[src/rtl/dwt_pkg.sv]
// Shared types and geometry helpers for the multi-level 2D DWT scheduler.
package dwt_pkg;

    localparam int unsigned DATA_WIDTH = 32'd16;
    localparam int unsigned SIDE_SIZE  = 32'd8;
    localparam int unsigned LEVELS     = 32'd3;

    typedef logic [2*DATA_WIDTH-1:0] coeff_pair_t;

    typedef enum logic [1:0] {
        ST_IDLE    = 2'd0,
        ST_FEED_IN = 2'd1,
        ST_FEED_LL = 2'd2,
        ST_DONE    = 2'd3
    } sched_state_e;

    // Beats per line: each beat carries an {odd, even} pair, so half the side.
    function automatic int unsigned line_len(input int unsigned side, input int unsigned level);
        return (side >> 32'd1) >> level;
    endfunction

    function automatic int unsigned rows(input int unsigned side, input int unsigned level);
        return side >> level;
    endfunction

    function automatic int unsigned clamp_levels(input int unsigned cfg, input int unsigned max_levels);
        if (cfg == 32'd0) begin
            return 32'd1;
        end else if (cfg > max_levels) begin
            return max_levels;
        end else begin
            return cfg;
        end
    endfunction

endpackage

[src/rtl/dwt_frame_counter.sv]
// Column/row beat counters for one DWT level frame; geometry follows the level.
module dwt_frame_counter
    import dwt_pkg::*;
#(
    parameter int unsigned SideSize = SIDE_SIZE,
    parameter int unsigned Levels   = LEVELS,
    localparam int unsigned LvlW    = (Levels > 32'd1) ? $clog2(Levels) : 32'd1,
    localparam int unsigned CntW    = $clog2(SideSize)
) (
    input  logic            clk_i,
    input  logic            rst_ni,
    input  logic            i_beat,
    input  logic [LvlW-1:0] i_level,
    output logic            o_sof,
    output logic            o_eol,
    output logic            o_last_beat
);

    logic [CntW-1:0] r_col;
    logic [CntW-1:0] r_row;
    logic [CntW-1:0] w_col_max;
    logic [CntW-1:0] w_row_max;
    logic            w_line_last;

    assign w_col_max   = CntW'(line_len(SideSize, 32'(i_level)) - 32'd1);
    assign w_row_max   = CntW'(rows(SideSize, 32'(i_level)) - 32'd1);
    assign w_line_last = (r_col == w_col_max);

    assign o_sof       = (r_col == '0) && (r_row == '0);
    assign o_eol       = w_line_last;
    assign o_last_beat = w_line_last && (r_row == w_row_max);

    // Counters move only on accepted beats and clear on the frame's last beat.
    always_ff @(posedge clk_i or negedge rst_ni) begin
        if (!rst_ni) begin
            r_col <= '0;
            r_row <= '0;
        end else if (i_beat) begin
            if (o_last_beat) begin
                r_col <= '0;
                r_row <= '0;
            end else if (w_line_last) begin
                r_col <= '0;
                r_row <= r_row + CntW'(1'b1);
            end else begin
                r_col <= r_col + CntW'(1'b1);
                r_row <= r_row;
            end
        end else begin
            r_col <= r_col;
            r_row <= r_row;
        end
    end

endmodule

[src/rtl/dwt_level_scheduler.sv]
// Level sequencer for the 2D DWT: selects tile input or LL feedback and frames each level.
module dwt_level_scheduler
    import dwt_pkg::*;
#(
    parameter int unsigned DataWidth = DATA_WIDTH,
    parameter int unsigned SideSize  = SIDE_SIZE,
    parameter int unsigned Levels    = LEVELS,
    localparam int unsigned CfgW     = $clog2(Levels + 32'd1),
    localparam int unsigned LvlW     = (Levels > 32'd1) ? $clog2(Levels) : 32'd1
) (
    input  logic                   clk_i,
    input  logic                   rst_ni,
    input  logic [CfgW-1:0]        cfg_levels_i,
    input  logic                   s_valid_i,
    output logic                   s_ready_o,
    input  logic [2*DataWidth-1:0] s_data_i,
    input  logic                   fb_valid_i,
    output logic                   fb_ready_o,
    input  logic [2*DataWidth-1:0] fb_data_i,
    input  logic                   d_ready_i,
    output logic                   d_valid_o,
    output logic                   d_sof_o,
    output logic                   d_eol_o,
    output logic [2*DataWidth-1:0] d_data_o,
    output logic [LvlW-1:0]        level_o,
    output logic                   busy_o,
    output logic                   done_o
);

    sched_state_e    r_state;
    sched_state_e    w_state_nxt;
    logic [CfgW-1:0] r_levels;
    logic [CfgW-1:0] w_levels_nxt;
    logic [LvlW-1:0] r_level;
    logic [LvlW-1:0] w_level_nxt;
    logic [CfgW-1:0] w_cfg_clamped;
    logic            w_beat;
    logic            w_sof;
    logic            w_eol;
    logic            w_last_beat;

    assign w_cfg_clamped = CfgW'(clamp_levels(32'(cfg_levels_i), Levels));
    assign w_beat        = d_valid_o & d_ready_i;

    dwt_frame_counter #(
        .SideSize (SideSize),
        .Levels   (Levels)
    ) u_frame_counter (
        .clk_i       (clk_i),
        .rst_ni      (rst_ni),
        .i_beat      (w_beat),
        .i_level     (r_level),
        .o_sof       (w_sof),
        .o_eol       (w_eol),
        .o_last_beat (w_last_beat)
    );

    assign d_sof_o = d_valid_o & w_sof;
    assign d_eol_o = d_valid_o & w_eol;
    assign level_o = r_level;
    assign busy_o  = (r_state != ST_IDLE);

    // State, latched level count and current level.
    always_ff @(posedge clk_i or negedge rst_ni) begin
        if (!rst_ni) begin
            r_state  <= ST_IDLE;
            r_levels <= '0;
            r_level  <= '0;
        end else begin
            r_state  <= w_state_nxt;
            r_levels <= w_levels_nxt;
            r_level  <= w_level_nxt;
        end
    end

    // Next state and the combinational source multiplexer.
    always_comb begin
        w_state_nxt  = r_state;
        w_levels_nxt = r_levels;
        w_level_nxt  = r_level;
        d_valid_o    = 1'b0;
        d_data_o     = '0;
        s_ready_o    = 1'b0;
        fb_ready_o   = 1'b0;
        done_o       = 1'b0;
        case (r_state)
            ST_IDLE: begin
                // Bubble cycle: config is latched here, nothing transfers.
                if (s_valid_i) begin
                    w_state_nxt  = ST_FEED_IN;
                    w_levels_nxt = w_cfg_clamped;
                    w_level_nxt  = '0;
                end else begin
                    w_state_nxt  = ST_IDLE;
                end
            end
            ST_FEED_IN: begin
                d_valid_o = s_valid_i;
                s_ready_o = d_ready_i;
                d_data_o  = s_valid_i ? s_data_i : '0;
                if (w_beat && w_last_beat) begin
                    if (32'(r_levels) > 32'd1) begin
                        w_state_nxt = ST_FEED_LL;
                        w_level_nxt = LvlW'(1'b1);
                    end else begin
                        w_state_nxt = ST_DONE;
                    end
                end else begin
                    w_state_nxt = ST_FEED_IN;
                end
            end
            ST_FEED_LL: begin
                d_valid_o  = fb_valid_i;
                fb_ready_o = d_ready_i;
                d_data_o   = fb_valid_i ? fb_data_i : '0;
                if (w_beat && w_last_beat) begin
                    if ((32'(r_level) + 32'd1) < 32'(r_levels)) begin
                        w_state_nxt = ST_FEED_LL;
                        w_level_nxt = r_level + LvlW'(1'b1);
                    end else begin
                        w_state_nxt = ST_DONE;
                    end
                end else begin
                    w_state_nxt = ST_FEED_LL;
                end
            end
            ST_DONE: begin
                done_o      = 1'b1;
                w_state_nxt = ST_IDLE;
            end
            default: begin
                w_state_nxt = ST_IDLE;
            end
        endcase
    end

endmodule

[config.mk]
export PLATFORM = asap7
export DESIGN_NAME = dwt_level_scheduler
export DESIGN_NICKNAME = d
export VERILOG_FILES = /design/src/rtl/dwt_pkg.sv /design/src/rtl/dwt_frame_counter.sv /design/src/rtl/dwt_level_scheduler.sv
export SDC_FILE = /design/constraint.sdc
export NUM_CORES = 1
export LEC_CHECK = 0
export ABC_AREA = 1
export CAP_MARGIN = 20
export CORE_ASPECT_RATIO = 0.5
export CORE_MARGIN = 1
export CORE_UTILIZATION = 45
export CORNER = TC
export CTS_CLUSTER_DIAMETER = 20
export DETAILED_ROUTE_END_ITERATION = 10
export DONT_BUFFER_PORTS = 1
export PLACE_DENSITY = 0.65
export SYNTH_ARGS = -nofsm -noshare
export SYNTH_HDL_FRONTEND = slang
export SYNTH_HIERARCHICAL = 1
export SYNTH_MINIMUM_KEEP_SIZE = 0
export SYNTH_SLANG_ARGS = --single-unit
[constraint.sdc]
# times in ps, capacitances in fF
create_clock -name clk_i -period 336 [get_ports clk_i]
set_clock_uncertainty 15 [all_clocks]
set_input_delay 67.2 -clock clk_i [delete_from_list [all_inputs] [get_ports clk_i]]
set_output_delay 67.2 -clock clk_i [all_outputs]
set_load 5 [all_outputs]
==> out/qor.txt, run 1 <==
status = finished clean
Hold Path End = r_levels[0]
Core ar. = 43.1 um2
First-pass DRT Iterations = 4
vias per inst = 7.57
Worst R2R End = level_o[0]
CTS tree = built
Top FF cell, synth = DFFASRHQNx1
Cell Area, Synth = 20.0 um2
overflow left after global routing = 0
total of max-cap violations = 0
Antenna diodes = 0
Leak = 19.8 nW
async set-reset flop share out of synthesis = 1.00
r2r worst-path depth = 13
vias in the first global route = 1514
Final nets = 259
area leader, netlist = DFFASRHQNx1
crit end category = output pin
root buffer cell = BUFx2
CP startpoint kind = flop
WP data required = 254 ps
IO buf count = 0
Gate Count Post-Synth = 158
post-DR wirelength/cell = 2.20 um
Synth area leaders = DFFASRHQNx1, AO32x1, OAI21x1
largest net degree at the start of global routing = 36
Skew-Pair Late Insertion Delay = 41 ps
setup TNS = 0 ps
R2R setup slack = 11 ps
Yosys reg bits = 12
Tmin final = 335 ps
Residual DRC = 0
Final Cycle Share = 0.998
M3 Wirelength = 205 um
Vias = 1666
CTS Buf Count = 3
Core Rows = 17
Synth top area share = 0.228
Finish-stage setup viols = 0
IO Count = 112
GR Util All Layers = 0.0728
Area Growth Syn to Fin = 17.8%
fmax = 2980 MHz
CP Max Fanout = 3
clock buffer depth = 2
dpl hpwl = 403 um
hold_sp = cfg_levels_i[0]
Distinct cells, synth = 29
PD cells = 15700 nW/um2
Filler Cell Count = 226
max_slew headroom = 0.744
initial core utilization = 0.463
Crit Path Class = flop to output pin
Syn Area/Cell = 0.126 um2
post-route ant nets = 0
Crit. Startpoint = level_o[0]
r2r startpoint = level_o[0]
Placer Congestion = 0.527
most common cell after layout, fill and taps aside = BUFx3
Total Wirelength = 483 um
M2 Wirelength = 160 um
Slew @ Worst Pin = 81.8 ps
clk sinks = 12
Warnings, synthesis = 33
share of post-route cells with drive strength above 1 = 0.473
VDD IR max = 3.41 mV
Chip Height = 6.71 um
Hold Path Class = primary input to flop
H-tree Lvls = 1
DR WL M4 = 65 um
RSZ-0062 raised after global routing = true
drt initial violations = 28
first-pass GRT wire length = 714 um
Final Hold Fails = 0
commonest cells after routing, fill and taps aside = BUFx3, AO32x2, OAI21x1
clock transition at the registers of the reported paths = 22 ps
Die X = 11.4 um
die area = 76.7 um2
Worst Hold Depth = 2
Hold WS = 9.65 ps
worst path arrival time = 253 ps
Final Max Tran Viols = 0
post-synthesis sequential area ratio = 0.228
logic make-up (layout without fill, tap and decap cells):
logic type,after synthesis,count (layout),share of synthesized area
buffers and inverters,36,54,0.115
xor gates and xnor gates,7,7,0.0569
and+or+nand+nor,43,43,0.258
other,2,12,0.00438
DFF,12,12,0.228
AOI/OAI and AO/OA,58,58,0.338
power by group:
group	switching (W)	total, W	leakage, nW	internal, W
clock	0.0000135	0.0000227	0.205	0.00000924
sequential	0.0000160	0.0000753	2.04	0.0000593
combinational	0.000159	0.000270	17.5	0.000112
total	0.000188	0.000368	19.8	0.000180
synthesized netlist by cell type (all sizes together), types with 2 or more instances:
cell type,number
AND2,8
AND3,5
AO21,3
AO32,32
AOI21,4
BUF,12
DFFASRHQN,12
INV,24
NAND2,13
NAND3,6
NOR2,9
OAI21,16
TIEHI,2
XNOR2,3
XOR2,4
cell type report:
cell class / count / area, um2 / area share
multi-input combinational: 108 / 13.5 / 0.572
sequential: 12 / 4.55 / 0.193
timing repair buffer: 27 / 2.52 / 0.107
inverter: 24 / 1.25 / 0.0533
tap: 34 / 0.991 / 0.0421
tie: 12 / 0.525 / 0.0223
clock buffer: 3 / 0.219 / 0.00929
worst max path at each step:
stage | to | cells after the start
floorplan | level_o[0] | 12
global placement | level_o[1] | 11
detailed placement | level_o[1] | 11
CTS | d_eol_o | 8
global route | d_eol_o | 8
finish | d_eol_o | 8
metrics by stage:
stage,total power [W],cells,cell area (um2),worst slack [ps],util
2_1_floorplan,0.000287,168,20.4,-19.8,-
3_3_place_gp,0.000311,202,21.3,13.6,0.495
3_5_place_dp,0.000313,202,21.3,6.11,0.495
4_1_cts,0.000352,211,22.6,-3.92,0.523
5_1_grt,0.000381,220,23.5,-10.6,0.546
6_report,0.000368,220,23.5,0.805,0.546
critical path, cell delays in order, from the launching register on:
cell	delay, ps
DFFASRHQNx1	66
INVx2	15
BUFx6f	21
NAND2x2	13
XOR2x1	28
NOR2x2	18
NAND2x2	16
INVx2	9
AND2x4	23
what timing repair did:
item                                    4_1_cts  5_1_grt
setup buffers                                 5        9
endpoints found under the hold margin        12        0
pin swaps                                    14        6
gates cloned                                  0        0
endpoints found under the setup margin       33       36
hold buffers                                  1        0
resized for setup                            28        3
routing by layer:
layer | share of wire | global-route usage
M4 | 0.13 | 0.0406
M3 | 0.42 | 0.135
M6 | 0 | 0
M7 | 0 | 0
M5 | 0.11 | 0.0384
M2 | 0.33 | 0.146
sequential cells by signal, indices dropped and copies added, names as in the netlist:
| name | cells |
|---|---|
| r_state | 2 |
| u_frame_counter/r_col | 3 |
| u_frame_counter/r_row | 3 |
| r_levels | 2 |
| level_o | 2 |
No activity file was read; power rests on OpenSTA's default activity.
==> inputs of run 2 (changes only) <==
Settings changed: PLACE_DENSITY 0.65 to 0.63.
Clock period 336 ps to 395 ps, I/O delays scaled along.
==> run 2 against run 1 <==
Via count shrank 3.8%. Register-to-register slack gained 32 ps. Non-clock buffer count shrank 22. Flip-flop and latch count is the same. Highest routed layer unchanged. Critical endpoint unchanged. Routed wire length grew 2.5%.
==> out/qor.txt, run 2 (same netlist as run 1, synthesis figures left out) <==
Critical Path Slowest Stage Cell = DFFASRHQNx1
Vias = 1602 (-3.8%)
Post-DP Area = 20.6 um2 (-3.4%)
fmax = 2640 MHz
Core Rows = 17 (unchanged)
clock transition at the registers of the reported paths = 22 ps (about the same)
gr busiest metal = M2
worst-path cell chain = INVx3 -> NAND2x2 -> XOR2x1 -> NOR2x2 -> NAND2x2 -> INVx1 -> AND2x2
IO buf count = 0 (unchanged)
slowest stage delay, CP = 74 ps (+7 ps)
first-pass GRT wire length = 725 um (+1.5%)
crit end category = output pin
clock buffer depth = 2 (unchanged)
VDD IR max = 2.72 mV (-20%)
grt M2 use = 0.149 (+0.00253)
Crit Path Class = flop to output pin
drt initial violations = 24 (-14%)
root buffer cell = BUFx2
total of max-cap violations = 0 (unchanged)
Die X = 11.4 um (unchanged)
share of post-route cells with drive strength above 1 = 0.250 (-0.223)
Chip Height = 6.71 um (unchanged)
Final Cycle Share = 0.959
Finish-stage setup viols = 0 (unchanged)
Antenna diodes = 0 (unchanged)
Final nets = 237 (-8.5%)
post-route ant nets = 0 (unchanged)
vias per inst = 8.09 (+6.8%)
commonest cells after routing, fill and taps aside = AO32x1, INVx1, OAI21x1
CP Max Fanout = 8 (+5)
WP data required = 301 ps (+47 ps)
cell area after layout = 21.0 um2 (-11%)
H-tree Lvls = 1 (unchanged)
RSZ-0062 raised after global routing = false
PD cells = 13100 nW/um2 (-16%)
biggest regs = u_frame_counter/r_col (3), u_frame_counter/r_row (3)
most common cell after layout, fill and taps aside = AO32x1
postcts setup bufs = 0 (-5)
Core ar. = 43.1 um2 (unchanged)
Final Hold Fails = 0 (unchanged)
die area = 76.7 um2 (unchanged)
most used cell, CP = NAND2x2
CP startpoint kind = flop
Leak = 14.7 nW (-26%)
largest net degree at the start of global routing = 36 (unchanged)
R2R setup slack = 43 ps (+32 ps)
clk sinks = 12 (unchanged)
Hold Path Class = primary input to async pin
Slew @ Worst Pin = 79.5 ps (-2.28 ps)
CTS Buf Count = 3 (unchanged)
CTS tree = built
setup TNS = 0 ps (unchanged)
Total Wirelength = 495 um (+2.5%)
Skew-Pair Late Insertion Delay = 40 ps (about the same)
initial core utilization = 0.463 (unchanged)
vias in the first global route = 1499 (-0.99%)
dpl hpwl = 414 um (+2.8%)
Tmin final = 379 ps
max_slew headroom = 0.752 (+0.00711)
overflow left after global routing = 0 (unchanged)
worst path arrival time = 285 ps (+32 ps)
status = finished clean
utilization after layout = 0.486 (-0.0595)
Residual DRC = 0 (unchanged)
First-pass DRT Iterations = 4 (unchanged)
post-DR wirelength/cell = 2.50 um (+14%)
GR Util M3 = 0.145 (+0.0101)
Area Growth Syn to Fin = 4.96%
Placer Congestion = 0.497 (-5.7%)
Final Max Tran Viols = 0 (unchanged)
GR Util All Layers = 0.0756 (+0.00277)
IO Count = 112 (unchanged)
grt M4 use = 0.0375 (-0.00308)
[run 2: cell types whose count changed in the layout (fill, tap and decap cells not counted)]
cell and change:
BUFx3 -19, AND2x4 -1, INVx2 -2, AO32x2 -22, NOR2x2 -1, AO32x1 +22, BUFx6f -3, NOR2x1 +1
INVx1 +2, AND2x2 +1
[run 2: power by group]
group	switching, W	leakage (nW)	internal, W	total [W]
combinational	0.000124	12.5	0.0000656	0.000190
sequential	0.0000163	2.04	0.0000505	0.0000668
clock	0.0000112	0.205	0.00000785	0.0000190
total	0.000151	14.7	0.000124	0.000275
[run 2: area by class of cell]
type | instances | area (um2)
inverters | 24 | 1.22
fillers | 226 | 22.2
multi-input cells | 108 | 13.0
clock buffers | 3 | 0.219
well taps | 34 | 0.991
tie cells | 12 | 0.525
flip-flops and latches | 12 | 4.55
repair buffers | 5 | 0.423
[run 2: path summary, 6_finish.rpt]
path,start,end,cells after the start
max,level_o[1],d_eol_o,7
min,rst_ni,u_frame_counter/r_col[0],1
max reg2reg,level_o[1],level_o[1],11
min reg2reg,r_levels[0],r_levels[0],1
max in group asynchronous,rst_ni,r_levels[1],1
min in group clk_i,cfg_levels_i[0],r_levels[0],2
[run 2: repair_timing]
item | in CTS | in global routing
endpoints found under the hold margin | 12 | 0
endpoints found under the setup margin | 33 | 1
hold buffers | 1 | 0
gates cloned | 0 | 0
resized for setup | 2 | 2
[run 2: critical path: cells and delay by family (launching register included)]
kind	cells	cell delay (ps)
buf+inv	2	39
xor+xnor	1	27
simple gates	4	102
flops	1	74
[run 2: per-layer routing]
metal	vias to the layer above	wire length, um
M5	0	52
M4	61	73
M1	570	-
M3	173	213
M2	798	155
M6	0	0
M7	-	0
[run 2: metrics by stage]
| step | worst slack [ps] | total power, W | instances | hold slack (ps) |
|---|---|---|---|---|
| after global placement | 20.4 | 0.000255 | 194 | 42.2 |
| after floorplan | 12.5 | 0.000245 | 168 | 40.7 |
| after CTS | 4.31 | 0.000277 | 198 | 21.0 |
| final | 16.1 | 0.000275 | 198 | 22.3 |
| after global routing | 4.22 | 0.000286 | 198 | 20.3 |
| after detailed placement | 9.78 | 0.000257 | 194 | 42.2 |
==> inputs of run 3 (changes only) <==
==> constraint.sdc (replaced) <==
# times in ps, capacitances in fF
create_clock -name clk_i -period 395 [get_ports clk_i]
set_clock_uncertainty 15 [all_clocks]
set_input_delay 19.75 -clock clk_i [delete_from_list [all_inputs] [get_ports clk_i]]
set_output_delay 19.75 -clock clk_i [all_outputs]
set_load 5 [all_outputs]
==> run 3 against run 2 <==
Count of clock-buffer cells in the layout stayed put. Hold slack got worse by 15 ps. Via count grew 3.7%. Register-to-register slack lost 17 ps. Total power grew 3.1%. Critical path type unchanged.
==> out/qor.txt, run 3 (same netlist as run 1, synthesis figures left out) <==
Crit Path Class = flop to output pin
crit end category = output pin
die area = 76.7 um2 (unchanged)
utilization after layout = 0.503 (+0.0172)
VDD IR max = 2.99 mV (+10%)
Antenna diodes = 0 (unchanged)
vias per inst = 7.99 (-1.3%)
post-route ant nets = 0 (unchanged)
clock buffer depth = 2 (unchanged)
status = finished clean
setup TNS = 0 ps (unchanged)
first-pass GRT wire length = 755 um (+4.1%)
Core Rows = 17 (unchanged)
dpl hpwl = 408 um (-1.5%)
Skew-Pair Late Insertion Delay = 41 ps (about the same)
RSZ-0062 raised after global routing = false
Worst Hold Depth = 4
Finish-stage setup viols = 0 (unchanged)
root buffer cell = BUFx2
share of post-route cells with drive strength above 1 = 0.276 (+0.0259)
Filler Cell Count = 229 (+1.3%)
Final Cycle Share = 0.949 (-0.00974)
CP Max Fanout = 32 (+24)
IO Count = 112 (unchanged)
worst path arrival time = 340 ps (+55 ps)
CTS tree = built
CTS Buf Count = 3 (unchanged)
initial core utilization = 0.463 (unchanged)
PD cells = 13100 nW/um2 (-0.44%)
cell family contributing the most delay on the critical path = flip-flops
M3 Wirelength = 209 um (-1.9%)
overflow left after global routing = 0 (unchanged)
total of max-cap violations = 0 (unchanged)
fmax = 2670 MHz (+1.0%)
Final Max Tran Viols = 0 (unchanged)
M2 Wirelength = 165 um (+6.5%)
Leak = 15.5 nW (+5.7%)
Final nets = 247 (+4.2%)
H-tree Lvls = 1 (unchanged)
post-DR wirelength/cell = 2.38 um (-4.8%)
worst-path cell chain = INVx6 -> NAND3x2 -> INVx1 -> AO32x1
Vias = 1661 (+3.7%)
CP startpoint kind = flop
Storage cell area = 4.55 um2 (unchanged)
Placer Congestion = 0.508 (+2.2%)
Residual DRC = 0 (unchanged)
GR Util All Layers = 0.0768 (+0.00123)
Core ar. = 43.1 um2 (unchanged)
Area Growth Syn to Fin = 8.68%
clk sinks = 12 (unchanged)
WP buf/inv = 2 (unchanged)
postcts setup bufs = 0 (unchanged)
Critical Path Slowest Stage Cell = DFFASRHQNx1
Total Wirelength = 495 um (unchanged)
WP data required = 360 ps (+59 ps)
Final Hold Fails = 0 (unchanged)
biggest regs = u_frame_counter/r_col (3), u_frame_counter/r_row (3)
Die X = 11.4 um (unchanged)
drt initial violations = 15 (-38%)
most common cell after layout, fill and taps aside = AO32x1
DR WL M4 = 68 um (-6.8%)
max_slew headroom = 0.524 (-0.228)
Tmin final = 375 ps (-3.85 ps)
vias in the first global route = 1553 (+3.6%)
Hold Path Class = primary input to flop
area occupied by multi-input gates = 13.0 um2 (unchanged)
commonest cells after routing, fill and taps aside = AO32x1, INVx1, OAI21x1
IO buf count = 0 (unchanged)
largest net degree at the start of global routing = 36 (unchanged)
First-pass DRT Iterations = 4 (unchanged)
Crit path depth = 4 (-3)
slowest stage delay, CP = 103 ps (+29 ps)
Chip Height = 6.71 um (unchanged)
Slew @ Worst Pin = 152 ps (+72.9 ps)
clock transition at the registers of the reported paths = 23 ps (about the same)
r2r worst-path depth = 10 (-1)
[run 3: changes by cell type in the layout (fill, tap and decap cells not counted)]
cell | previous run | this run
BUFx2 | 4 | 13
BUFx6f | 0 | 1
INVx3 | 1 | 0
INVx2 | 5 | 3
INVx1 | 17 | 20
[run 3: path summary, 6_finish.rpt]
path                            startpoint            to  slack [ps]
max                             r_state[1]  d_data_o[18]          20
min                        cfg_levels_i[1]   r_levels[0]           8
max reg2reg                     level_o[1]    level_o[1]          26
min reg2reg                    r_levels[0]   r_levels[0]          61
max in group asynchronous           rst_ni   r_levels[1]         336
min in group asynchronous           rst_ni    r_state[1]          11
[run 3: area by class of cell]
cell class / count / area share
flip-flops and latches: 12 / 0.210
tie cells: 12 / 0.0242
repair buffers: 15 / 0.0564
well taps: 34 / 0.0457
multi-input cells: 108 / 0.600
inverters: 24 / 0.0537
clock buffers: 3 / 0.0101
[run 3: per-layer routing]
metal | global-route usage | share of wire
M6 | 0 | 0
M4 | 0.0416 | 0.14
M2 | 0.151 | 0.33
M3 | 0.144 | 0.42
M7 | 0 | 0
M5 | 0.0443 | 0.11
[run 3: metrics by stage]
step           power (W)  hold WS (ps)  cell area, um2  worst slack (ps)  instances
6_report        0.000284          7.73            21.7              20.0        208
5_1_grt         0.000295          7.06            21.7              11.0        208
4_1_cts         0.000286          6.00            21.7              23.7        208
3_5_place_dp    0.000263         -16.2            20.8              24.1        195
3_3_place_gp    0.000261         -16.2            20.8              31.9        195
2_1_floorplan   0.000245         -16.4            20.4              12.5        168
[run 3: timing repair]
action                    CTS  global route
hold buffers               10             0
resized for setup           0             0
hold endpoints to repair   15             0
[run 3: report_power, final]
part	leakage, nW	switching (W)	internal (W)	total [W]
logic	13.3	0.000126	0.0000723	0.000198
registers	2.04	0.0000159	0.0000505	0.0000664
clock network	0.205	0.0000118	0.00000786	0.0000196
[run 3: worst min-delay path: cells and delay by family]
kind / cells / cell delay, ps
and+or+nand+nor: 1 / 20
AOI/OAI and AO/OA: 1 / 9
buffers and inverters: 2 / 31
